## src/rtl/ssd_pkg.sv

```systemverilog
// Shared types and constants for the seven-segment scan controller.
// Glyphs are active-low {g,f,e,d,c,b,a}; the decimal point is added by the decoder.
package ssd_pkg;

    typedef enum logic {
        GUARD = 1'b0,
        DRIVE = 1'b1
    } state_t;

    localparam logic [7:0] SSD_OFF = 8'hFF;
    localparam logic [3:0] AN_OFF  = 4'hF;

    // Entry n is the glyph for hex digit n (F first in the concatenation).
    localparam logic [15:0][6:0] GLYPH = {
        7'h0E, 7'h06, 7'h21, 7'h46, 7'h03, 7'h08, 7'h10, 7'h00,
        7'h78, 7'h02, 7'h12, 7'h19, 7'h30, 7'h24, 7'h79, 7'h40
    };

endpackage

```

## src/rtl/hex7seg_dec.sv

```systemverilog
// Combinational hex nibble + decimal point to active-low {dp,g,f,e,d,c,b,a} segments.
module hex7seg_dec
    import ssd_pkg::*;
(
    input  logic [3:0] i_nibble,
    input  logic       i_dp,
    output logic [7:0] o_seg
);

    assign o_seg = {~i_dp, GLYPH[i_nibble]};

endmodule

```

## src/rtl/ssd_scan_ctrl.sv

```systemverilog
// Four-digit seven-segment scan controller with guard gaps and frame-aligned loads.
// Optional SSD_DIM_EN adds a dim_level input that PWM-gates the anode during DRIVE.
module ssd_scan_ctrl
    import ssd_pkg::*;
#(
    parameter int CLK_DIV   = 50000,
    parameter int GUARD_CYC = 16
) (
    input  logic        x1,
    input  logic        reset,
    input  logic        load_valid,
    output logic        load_ready,
    input  logic [15:0] load_value,
    input  logic [3:0]  load_dp,
    input  logic [3:0]  blank,
`ifdef SSD_DIM_EN
    input  logic [3:0]  dim_level,
`endif
    output logic [3:0]  anodes,
    output logic [7:0]  SSD,
    output logic        frame_done
);

    localparam int MAXC = (CLK_DIV > GUARD_CYC) ? CLK_DIV : GUARD_CYC;
    localparam int CW   = $clog2(MAXC) + 1;
    localparam logic [CW-1:0] DRIVE_LAST = CW'(CLK_DIV - 1);
    localparam logic [CW-1:0] GUARD_LAST = CW'(GUARD_CYC - 1);

    state_t          r_state;
    logic [CW-1:0]   r_cnt;
    logic [1:0]      r_digit;
    logic [15:0]     r_disp;
    logic [15:0]     r_pend;
    logic [3:0]      r_dpDisp;
    logic [3:0]      r_dpPend;
    logic            r_pendFull;
    logic [3:0]      r_anodes;
    logic [7:0]      r_ssd;
    logic            r_ready;
    logic            r_frameDone;

    state_t          w_stNext;
    logic [CW-1:0]   w_cntNext;
    logic [1:0]      w_digitNext;
    logic            w_commit;
    logic            w_nextCommit;
    logic            w_xfer;
    logic            w_pendFullNext;
    logic [15:0]     w_dispNext;
    logic [3:0]      w_dpNext;
    logic [3:0]      w_nibble;
    logic            w_dp;
    logic [7:0]      w_seg;
    logic            w_anEn;

    // Next-state view; outputs are registered from it so they line up with the state they describe.
    always_comb begin
        w_stNext    = r_state;
        w_cntNext   = r_cnt + CW'(1);
        w_digitNext = r_digit;
        if (r_state == GUARD) begin
            if (r_cnt == GUARD_LAST) begin
                w_stNext  = DRIVE;
                w_cntNext = '0;
            end
        end else if (r_cnt == DRIVE_LAST) begin
            w_stNext    = GUARD;
            w_cntNext   = '0;
            w_digitNext = r_digit + 2'd1;
        end
    end

    assign w_commit       = (r_state == DRIVE) && (r_digit == 2'd3) && (r_cnt == DRIVE_LAST);
    assign w_nextCommit   = (w_stNext == DRIVE) && (w_digitNext == 2'd3) && (w_cntNext == DRIVE_LAST);
    assign w_xfer         = load_valid && r_ready;
    assign w_pendFullNext = w_xfer || (r_pendFull && !w_commit);
    assign w_dispNext     = (w_commit && r_pendFull) ? r_pend : r_disp;
    assign w_dpNext       = (w_commit && r_pendFull) ? r_dpPend : r_dpDisp;
    assign w_nibble       = w_dispNext[{w_digitNext, 2'b00} +: 4];
    assign w_dp           = w_dpNext[w_digitNext];

    hex7seg_dec u_dec (
        .i_nibble (w_nibble),
        .i_dp     (w_dp),
        .o_seg    (w_seg)
    );

`ifdef SSD_DIM_EN
    logic [3:0] r_pwm;
    logic [3:0] w_pwmNext;

    assign w_pwmNext = r_pwm + 4'd1;
    assign w_anEn    = (w_stNext == DRIVE) && !blank[w_digitNext] && (w_pwmNext <= dim_level);

    always_ff @(posedge x1) begin
        if (reset) r_pwm <= 4'd0;
        else       r_pwm <= w_pwmNext;
    end
`else
    assign w_anEn = (w_stNext == DRIVE) && !blank[w_digitNext];
`endif

    // Ready stays high through the commit cycle so a new load can land as the old one commits.
    always_ff @(posedge x1) begin
        if (reset) begin
            r_state     <= GUARD;
            r_cnt       <= '0;
            r_digit     <= 2'd0;
            r_disp      <= 16'h0000;
            r_pend      <= 16'h0000;
            r_dpDisp    <= 4'd0;
            r_dpPend    <= 4'd0;
            r_pendFull  <= 1'b0;
            r_anodes    <= AN_OFF;
            r_ssd       <= SSD_OFF;
            r_ready     <= 1'b1;
            r_frameDone <= 1'b0;
        end else begin
            r_state     <= w_stNext;
            r_cnt       <= w_cntNext;
            r_digit     <= w_digitNext;
            if (w_xfer) begin
                r_pend   <= load_value;
                r_dpPend <= load_dp;
            end
            r_pendFull  <= w_pendFullNext;
            r_disp      <= w_dispNext;
            r_dpDisp    <= w_dpNext;
            r_anodes    <= w_anEn ? ~(4'b0001 << w_digitNext) : AN_OFF;
            r_ssd       <= (w_stNext == DRIVE) ? w_seg : SSD_OFF;
            r_ready     <= !w_pendFullNext || w_nextCommit;
            r_frameDone <= w_nextCommit;
        end
    end

    assign anodes     = r_anodes;
    assign SSD        = r_ssd;
    assign load_ready = r_ready;
    assign frame_done = r_frameDone;

endmodule
```

## config.mk

```make
export PLATFORM = ihp-sg13g2
export DESIGN_NAME = ssd_scan_ctrl
export DESIGN_NICKNAME = d
export VERILOG_FILES = /design/src/rtl/ssd_pkg.sv /design/src/rtl/hex7seg_dec.sv /design/src/rtl/ssd_scan_ctrl.sv
export SDC_FILE = /design/constraint.sdc
export NUM_CORES = 1
export LEC_CHECK = 0
export ABC_AREA = 1
export BUFFER_PORTS_ARGS = -buffer_cell sg13g2_buf_1
export CORE_UTILIZATION = 37
export DETAILED_ROUTE_END_ITERATION = 10
export PLACE_DENSITY = 0.55
export SETUP_SLACK_MARGIN = 0.4
export SLEW_MARGIN = 10
export SYNTH_ARGS = -nofsm -noshare
export SYNTH_HDL_FRONTEND = slang
export SYNTH_SLANG_ARGS = --single-unit
```

## constraint.sdc

```tcl
create_clock -name x1 -period 1.7 [get_ports x1]
set_input_delay 0.255 -clock x1 [delete_from_list [all_inputs] [get_ports x1]]
set_output_delay 0.255 -clock x1 [all_outputs]
set_load 0.02 [all_outputs]
```

# After elaboration in Yosys (flattened, before gate mapping)
# Memory sizes are Yosys's and may differ from the RTL's. A register that Yosys moved wholly into a read port is not among the register bits.
# Cells that the tools add are included.
[word_totals] input_bits=27 out_inout_bits=14 word_cells=58 regBits=75 rom_bits=112 mem_count=1
[classes] bitwise_logic=4 magnitude_cmp=2 mux=15 n_eq_ne=5 n_reduce_logical=15 add_sub_neg=2 shift=2
[memory_table] name="(no name shown)" words=16 width=7 read_ports=1 rd_ports_with_merged_regs=1 write_ports=0 line_no="hex7seg_dec.sv:10" rtl="assign o_seg = {~i_dp, GLYPH[i_nibble]};"
[ops] cell="two-way mux 17 bit" count=3
[ops] cell="== test 17 x 16 -> 1 bit (second input constant)" count=2
[ops] cell="adder 17 x 1 -> 17 bit (second input constant)" count=1
[ops] cell="== test 17 x 4 -> 1 bit (second input constant)" count=1
[ops] cell="two-way mux 16 bit" count=1
[ops] cell="indexed part select 16 x 5 -> 4 bit" count=1
[ops] cell="logical AND 1 bit" count=8
[ops] cell="two-way mux 7 bit" count=1
[ops] cell="< comparator 4 x 5 -> 1 bit (second input constant)" count=1
[ops] cell="two-way mux 1 bit" count=5
[ops] cell="binary-select mux 1 bit (select 2 bit)" count=2
[ops] cell="== test 2 bit (second input constant)" count=2
[ops] cell="two-way mux 2 bit" count=2
[ops] cell="two-way mux 4 bit" count=1
[ops] cell="NOT 4 bit" count=1
[ops] cell="OR reduction 2 bit" count=2
[ops] cell="left shift 1 x 2 -> 4 bit (first input constant)" count=1
[ops] cell="zero test 1 bit" count=3
[ops] cell="< comparator 2 x 3 -> 1 bit (second input constant)" count=1
[ops] cell="NOT 1 bit" count=3
[ops] cell="adder 2 x 1 -> 2 bit (second input constant)" count=1
[ops] cell="logical OR 1 bit" count=2

# Longest topological paths before layout
# Gate-level depths: netlist (run 1).
[logic_depth] depth_word=9 mapped_depth=20 mapped_depth_nobuf=18

# By module
# From an unflattened synthesis (run 1), not the netlist that was laid out.
[unflattened] hier_cells=403 area_unflattened_um2=6437.2
[modules_own_cells] mod="ssd_scan_ctrl" seq_area_each_um2=3674.2 area_per_inst_um2=6108.9 n_inst=1 cells_per_inst=368
[modules_own_cells] mod="hex7seg_dec" seq_area_each_um2=0.0 area_per_inst_um2=328.3 n_inst=1 cells_per_inst=35

# Least setup slack after synthesis (run 1)
# Ideal clock, no wire load.
[synth_path] path_type="reg-to-reg" start="reg r_cnt[0]" end="reg r_ssd[4], in the netlist SSD[4]" n_path_buf=3 synth_period_minus_slack_ns=1.650 arrival_time_ns=1.531 setup_ns=0.119 path_stages_with_launch=17 required_time_ns=1.581 path_slack_ns=0.050 cell_sequence="dfrbpq_1 > nand2_2 > nor2_2 > nor2b_2 > nand3_1 > buf_4 > nor2_2 > nand3_1 > buf_4 > buf_16 > o21ai_1 > nor2_1 > nor2b_2 > nand2_2 > inv_2 > nand2_2 > a21o_1"
[synth_via] elab_chain_len=5 word_cells_on_any_way=13 cone_classes="2 x eq/ne; 1 x shift; 6 x mux; 1 x bitwise; 3 x reduce/logical"
[synth_rtl] element="start: declaration" line_no="ssd_scan_ctrl.sv:30" rtl="logic [CW-1:0] r_cnt;"
[synth_rtl] element="start signal: assignment" line_no="ssd_scan_ctrl.sv:120" rtl="r_cnt <= w_cntNext;"
[synth_rtl] element="== test 17 x 16 -> 1 bit / == test 17 x 4 -> 1 bit (equally long branches)" line_no="ssd_scan_ctrl.sv:66, ssd_scan_ctrl.sv:73, ssd_scan_ctrl.sv:62"
[synth_rtl] element="logical AND 1 bit (tied with other cells)" line_no="ssd_scan_ctrl.sv:73" rtl="assign w_commit = (r_state == DRIVE) && (r_digit == 2'd3) && (r_cnt == DRIVE_LAST);"
[synth_rtl] element="logical AND 1 bit / two-way mux 1 bit (equally long branches)" line_no="ssd_scan_ctrl.sv:77, ssd_scan_ctrl.sv:61"
[synth_rtl] element="two-way mux 16 bit / NOT 1 bit (equally long branches)"
[synth_rtl] element="indexed part select 16 x 5 -> 4 bit / OR reduction 2 bit (equally long branches)"
[synth_rtl] element="end: declaration" line_no="ssd_scan_ctrl.sv:38" rtl="logic [7:0] r_ssd;"
# Several ways; a longest one is shown, not always the timed one.
# A chain may end at the register's enable or synchronous reset.

# Worst setup path after layout (run 1)
[layout_path] start="reg r_cnt[9]" end="reg r_ssd[3], in the netlist SSD[3]"
# The elaborated chain is that of the path after synthesis.

==> flow_summary.yaml, run 1 <==
critical_path:
  critPathLaunchType: "flip-flop"
  path_class: "flip-flop to flip-flop"
  cp_max_fo: 8
  crit_path_end_kind: "flip-flop"
  arrival_ns: 2.02
  critPathRequiredTime_ns: 1.92
cts:
  clock-sinks: 75
  clock-root-buffer: "buf_4"
  cts_tree: "done"
  clk_path_buf_depth: 2
  clk_latency_ns: 0.34
  htreeDepth: 4
  clk_pin_slew_ns: 0.03
  cts_buffers: 17
detailed_routing:
  wirelength_mm: 13.2
  dr.pass1.iters: 4
  avgRoutedWirePerCell_um: 18.4
  antenna_left: 0
  drcViolationCount: 0
  dr.first_iter.drc_count: 165
  num_vias: 3455
  routed_via_density: 4.81
timing:
  fin_skew_ns: 0.00543
  finalMaxSlewViolations: 0
  worst_slew_pin_slew_ns: 0.316
  drv_fanout: 1
  finalSetupViolations: 12
  slew_headroom_pct: 87.4
  whs_ns: 0.119
  hold_violations: 0
  finalCritPeriodShare_pct: 106
  fin_ws_ns: -0.100
  finalCriticalPeriod_ns: 1.80
  rsz0062_at_grt: "yes"
  fmax_ghz: 0.556
floorplan:
  die_w_um: 171
  tap_cells: 0
  boundaryPins: 41
  rows: 35
  die_area_um2: 29200
  initial_core_util_pct: 38.1
  core_um2: 17900
  fp.dieH_um: 171
global_route:
  grt_first_pass_wirelength_mm: 21.2
  antenna_found_initial: 0
  grt_pass1_vias: 3623
  grt_overflow: 0
  track_usage_pct: 6.37
  grt_max_degree: 17
synth:
  yosysSeqAreaShare_pct: 53.9
  synth.avg_cell_area_um2: 15.3
  synth_common_cells: "nand2_1, dfrbpq_1, nor2_1"
  synth_top_area_share_pct: 53.9
  yosysWarnings: 1
  synth_cells: 447
  yosysMostFrequentCell: "nand2_1"
  synth_top_cells_by_area: "dfrbpq_1, nand2_1, nor2_1"
  synth_flop_cell: "dfrbpq_1"
  synth_area_um2: 6820
  synth.ff_latch_count: 75
  synth_top_area_cell: "dfrbpq_1"
  synth_cell_types: 31
final_layout:
  drive_gt1_share_pct: 23.5
  fill_cells: 1062
  multi_input_area_um2: 3060
  final_util_pct: 53.8
  nets: 732
  seq_area_um2: 3680
  diodes: 0
  syn2layout_area_growth_pct: 41.3
  stdcell_area_um2: 9630
min_path:
  min_path_type: "input port to flip-flop"
place:
  portBuffers: 40
  hpwl_mm: 9.55
  pre_cts_slack_ns: -0.138
  globalplace.congestion: 0.464
  dpl_cell_area_um2: 8260
outcome:
  violations: "max-fanout violations, negative setup slack"
  status: "complete, but fails checks"
power_and_ir_drop:
  power.density_nw_per_um2: 397
  ir_drop_mv: 6.21
  power_w: 0.00383
  p_leak_nw: 559
job:
  maxCapViolCount: 0
[layer usage]
layer | up-vias | global-route usage (%) | wire (um)
Metal4 | 0 | 0.141 | 199
Metal2 | 1480 | 15.9 | 7540
Metal5 | - | 0 | 0
Metal1 | 1947 | - | -
Metal3 | 28 | 10.1 | 5480
[through the flow]
stage | setup TNS [ns] | std cells
after floorplan | 0 | 521
after global placement | -0.903 | 643
after detailed placement | -0.892 | 643
after CTS | -0.624 | 699
after global routing | -3.86 | 718
final | -0.810 | 718
[worst max-delay path, cell delays in order (launching register included)]
cell and delay, ns:
dfrbpq_2 0.19, nand2_2 0.05, inv_1 0.05, nand2_2 0.06
nor2_2 0.09, nand3_1 0.18, nor2_2 0.10, nand3_1 0.14
buf_2 0.14, buf_8 0.08, nand2b_1 0.04, o21ai_1 0.08
nor2_2 0.09, nor2b_2 0.05, nand2_2 0.04, buf_8 0.09
inv_8 0.03, nand2_2 0.03, nand3_1 0.10, nand2_1 0.04
[timing repair]
item,4_1_cts,5_1_grt
endpoints found under the setup margin,39,45
pin swaps,33,43
gates resized for setup,46,64
setup buffers,24,19
endpoints found under the hold margin,0,0
hold buffers,0,0
[power breakdown]
group          internal (W)  switching [W]
clock network      0.000784       0.000510
logic             0.0000374      0.0000881
registers           0.00240     0.00000871
[cell usage in the layout (no fill, tap or decap), types with 18 or more instances in the layout]
cell	instances
nor2_2	42
dfrbpq_1	70
nand2b_1	18
buf_1	157
nor2_1	31
nand2_1	47
a21oi_1	25
nand3_1	34
o21ai_1	21
buf_2	19
inv_1	42
nand2_2	43
buf_8	28
tiehi	75
[final timing paths]
check,from,endpoint,slack (ns),cells past startpoint
worst max register to register,r_cnt[9],SSD[3],-0.1,19
worst max-delay path,r_cnt[9],SSD[3],-0.1,19
worst min register to register,r_pend[0],r_pend[0],0.29,2
worst min-delay path,load_value[4],r_pend[4],0.12,3
[state kept, by name, summed over array words and instances, names as in the netlist]
name        cells
anodes          4
SSD             8
r_digit         2
r_dpPend        4
r_pendFull      1
load_ready      1
r_disp         16
r_dpDisp        4
frame_done      1
r_pend         16
r_cnt          17
r_state         1
[kinds of logic (layout without fill, tap and decap cells)]
logic type / Yosys count / after routing / synth area share [%]
xor+xnor: 7 / 7 / 1.49
buf+inv: 59 / 256 / 6.20
flops: 75 / 75 / 53.9
simple gates: 250 / 250 / 30.8
compound gates: 55 / 55 / 7.48
other cells: 1 / 75 / 0.106
[layout make-up]
| class | instances | share of cell area, % |
|---|---|---|
| flip-flops and latches | 75 | 38.2 |
| multi-input cells | 312 | 31.7 |
| repair buffers | 181 | 16.6 |
| tie cells | 75 | 5.65 |
| inverters | 43 | 2.69 |
| clock buffers | 27 | 4.82 |
| clock inverters | 5 | 0.283 |
(Power assumes the default switching activity.)
==> inputs of run 2 (changes only) <==
CORE_ASPECT_RATIO = 0.5   (was not set)
==> run 2 against run 1 <==
Cell count fell by 0.56%. Maximum frequency fell by 1.3%. Combinational power fell by 5%. Hold slack improved by 0.043 ns. Wire length fell by 1.1%. The run still ends with max-fanout violations, negative setup slack unresolved. Global-route usage fell by 0.34 points. Largest cell class unchanged. Highest routed layer unchanged. Critical path depth fell by 4. Sequential power barely moved. Critical endpoint unchanged.
==> flow_summary.yaml, run 2 (synthesis gave the netlist of run 1 again) <==
outcome:
  status: "complete, but fails checks"
  violations: "max-fanout violations, negative setup slack"
timing:
  finalSetupViolations: 12
  fmax_ghz: 0.548
  whs_ns: 0.162
  fin_skew_ns: 0.00359
  drv_fanout: 1
  slew_headroom_pct: 90.7
  worst_slew_pin_slew_ns: 0.234
  finalMaxSlewViolations: 0
  finalCriticalPeriod_ns: 1.82
  rsz0062_at_grt: "yes"
  hold_violations: 0
  fin_ws_ns: -0.123
  finalCritPeriodShare_pct: 107
cts:
  clock-root-buffer: "buf_8"
  cts_buffers: 17
  clock-sinks: 75
  cts_tree: "done"
  clk_pin_slew_ns: 0.03
  clk_latency_ns: 0.29
  clk_path_buf_depth: 2
  htreeDepth: 4
job:
  maxCapViolCount: 0
place:
  dp_cells: 639
  globalplace.congestion: 0.454
  dpl_cell_area_um2: 8220
  portBuffers: 40
  hpwl_mm: 9.69
detailed_routing:
  antenna_left: 0
  wl_metal3_mm: 5.53
  num_vias: 3379
  top_layer: "Metal4"
  route.metal4.wl_um: 83
  dr.pass1.iters: 6
  wirelength_mm: 13.1
  drt-metal2-wl_mm: 7.45
  drcViolationCount: 0
  routed_via_density: 4.73
  avgRoutedWirePerCell_um: 18.3
  dr.first_iter.drc_count: 93
floorplan:
  fp.dieH_um: 131
  initial_core_util_pct: 37.7
  tap_cells: 0
  die_w_um: 227
  rows: 25
  boundaryPins: 41
  core_um2: 18100
  die_area_um2: 29700
final_layout:
  final_util_pct: 54.5
  final_cell_mix: "buf_1, tiehi, dfrbpq_1"
  stdcell_count: 714
  diodes: 0
  biggestRegsByFlops: "r_cnt x17, r_disp x16, r_pend x16"
  largest_reg_flops: 17
  drive_gt1_share_pct: 20.9
  syn2layout_area_growth_pct: 44.8
  nets: 728
  final_common_cell: "buf_1"
  top_register: "r_cnt"
  stdcell_area_um2: 9870
global_route:
  grt_first_pass_wirelength_mm: 20.7
  track_usage_pct: 6.03
  antenna_found_initial: 0
  grt_max_degree: 17
  grt_overflow: 0
  grt_pass1_vias: 3471
power_and_ir_drop:
  p_leak_nw: 570
  power.density_nw_per_um2: 470
  ir_drop_mv: 13.1
  power_w: 0.00464
critical_path:
  cp_max_fo: 4
  critPathRequiredTime_ns: 1.88
  critPathLaunchType: "flip-flop"
  crit_path_end_kind: "flip-flop"
  arrival_ns: 2.00
  path_class: "flip-flop to flip-flop"
min_path:
  min_path_type: "input port to flip-flop"
==> run 2: cell count changes in the layout (fill, tap and decap cells not counted), moves of 2 or more <==
cell | before | now
nor3_1 | 5 | 8
buf_4 | 3 | 1
buf_8 | 28 | 8
dfrbpq_1 | 70 | 68
dfrbpq_2 | 5 | 7
nor3_2 | 9 | 6
nor2_1 | 31 | 37
nand2_2 | 43 | 35
buf_16 | 1 | 19
nor2_2 | 42 | 36
nand2_1 | 47 | 55
==> run 2: routing by layer <==
| layer | up-vias | GRT usage (%) |
|---|---|---|
| Metal2 | 1421 | 14.5 |
| Metal3 | 19 | 10.1 |
| Metal4 | 0 | 0 |
| Metal5 | - | 0 |
| Metal1 | 1939 | - |
==> run 2: where the power goes <==
part	internal (W)	total (W)	switching [W]
combinational	0.0000363	0.000120	0.0000839
sequential	0.00240	0.00241	0.0000105
clock	0.00148	0.00210	0.000620
==> run 2: cell type report <==
cell class	count	area (um2)
Fill cell	1051	8230
Sequential cell	75	3690
Multi-Input combinational cell	312	2990
Timing Repair Buffer	177	1550
Clock buffer	27	822
Tie cell	75	544
Inverter	43	247
Clock inverter	5	27.2
==> run 2: through the flow <==
| stage | setup TNS (ns) | worst slack, ns |
|---|---|---|
| final | -0.936 | -0.123 |
| after global routing | -3.10 | -0.294 |
| after CTS | -0.986 | -0.142 |
| after detailed placement | -1.38 | -0.191 |
| after global placement | -1.48 | -0.202 |
| after floorplan | 0 | 0.0714 |
==> run 2: repair_timing <==
item	4_1_cts	5_1_grt
setup buffers	17	26
hold endpoints to repair	0	0
pin swaps	35	37
hold buffers	0	0
gates resized for setup	36	59
setup endpoints to repair	40	44
==> run 2: path summary, 6_finish.rpt <==
check	start	endpoint	slack, ns	depth (start not counted)
worst max register to register	r_cnt[3]	SSD[3]	-0.12	15
worst min register to register	r_pend[5]	r_pend[5]	0.30	2
worst min-delay path	load_dp[1]	r_dpPend[1]	0.16	3
worst max-delay path	r_cnt[3]	SSD[3]	-0.12	15
==> run 2: critical path, cell delays in order (launching register included) <==
cell and delay, ns:
dfrbpq_2 0.18, nand2_2 0.06, nor2_2 0.07, nor2b_2 0.12
nand3_1 0.17, buf_1 0.12, nor3_2 0.14, buf_2 0.12
nand3_1 0.14, nand3_1 0.09, nand2_2 0.06, nor2_2 0.12
nand2_2 0.11, nor3_1 0.10, nor2_1 0.06, nand2_1 0.04
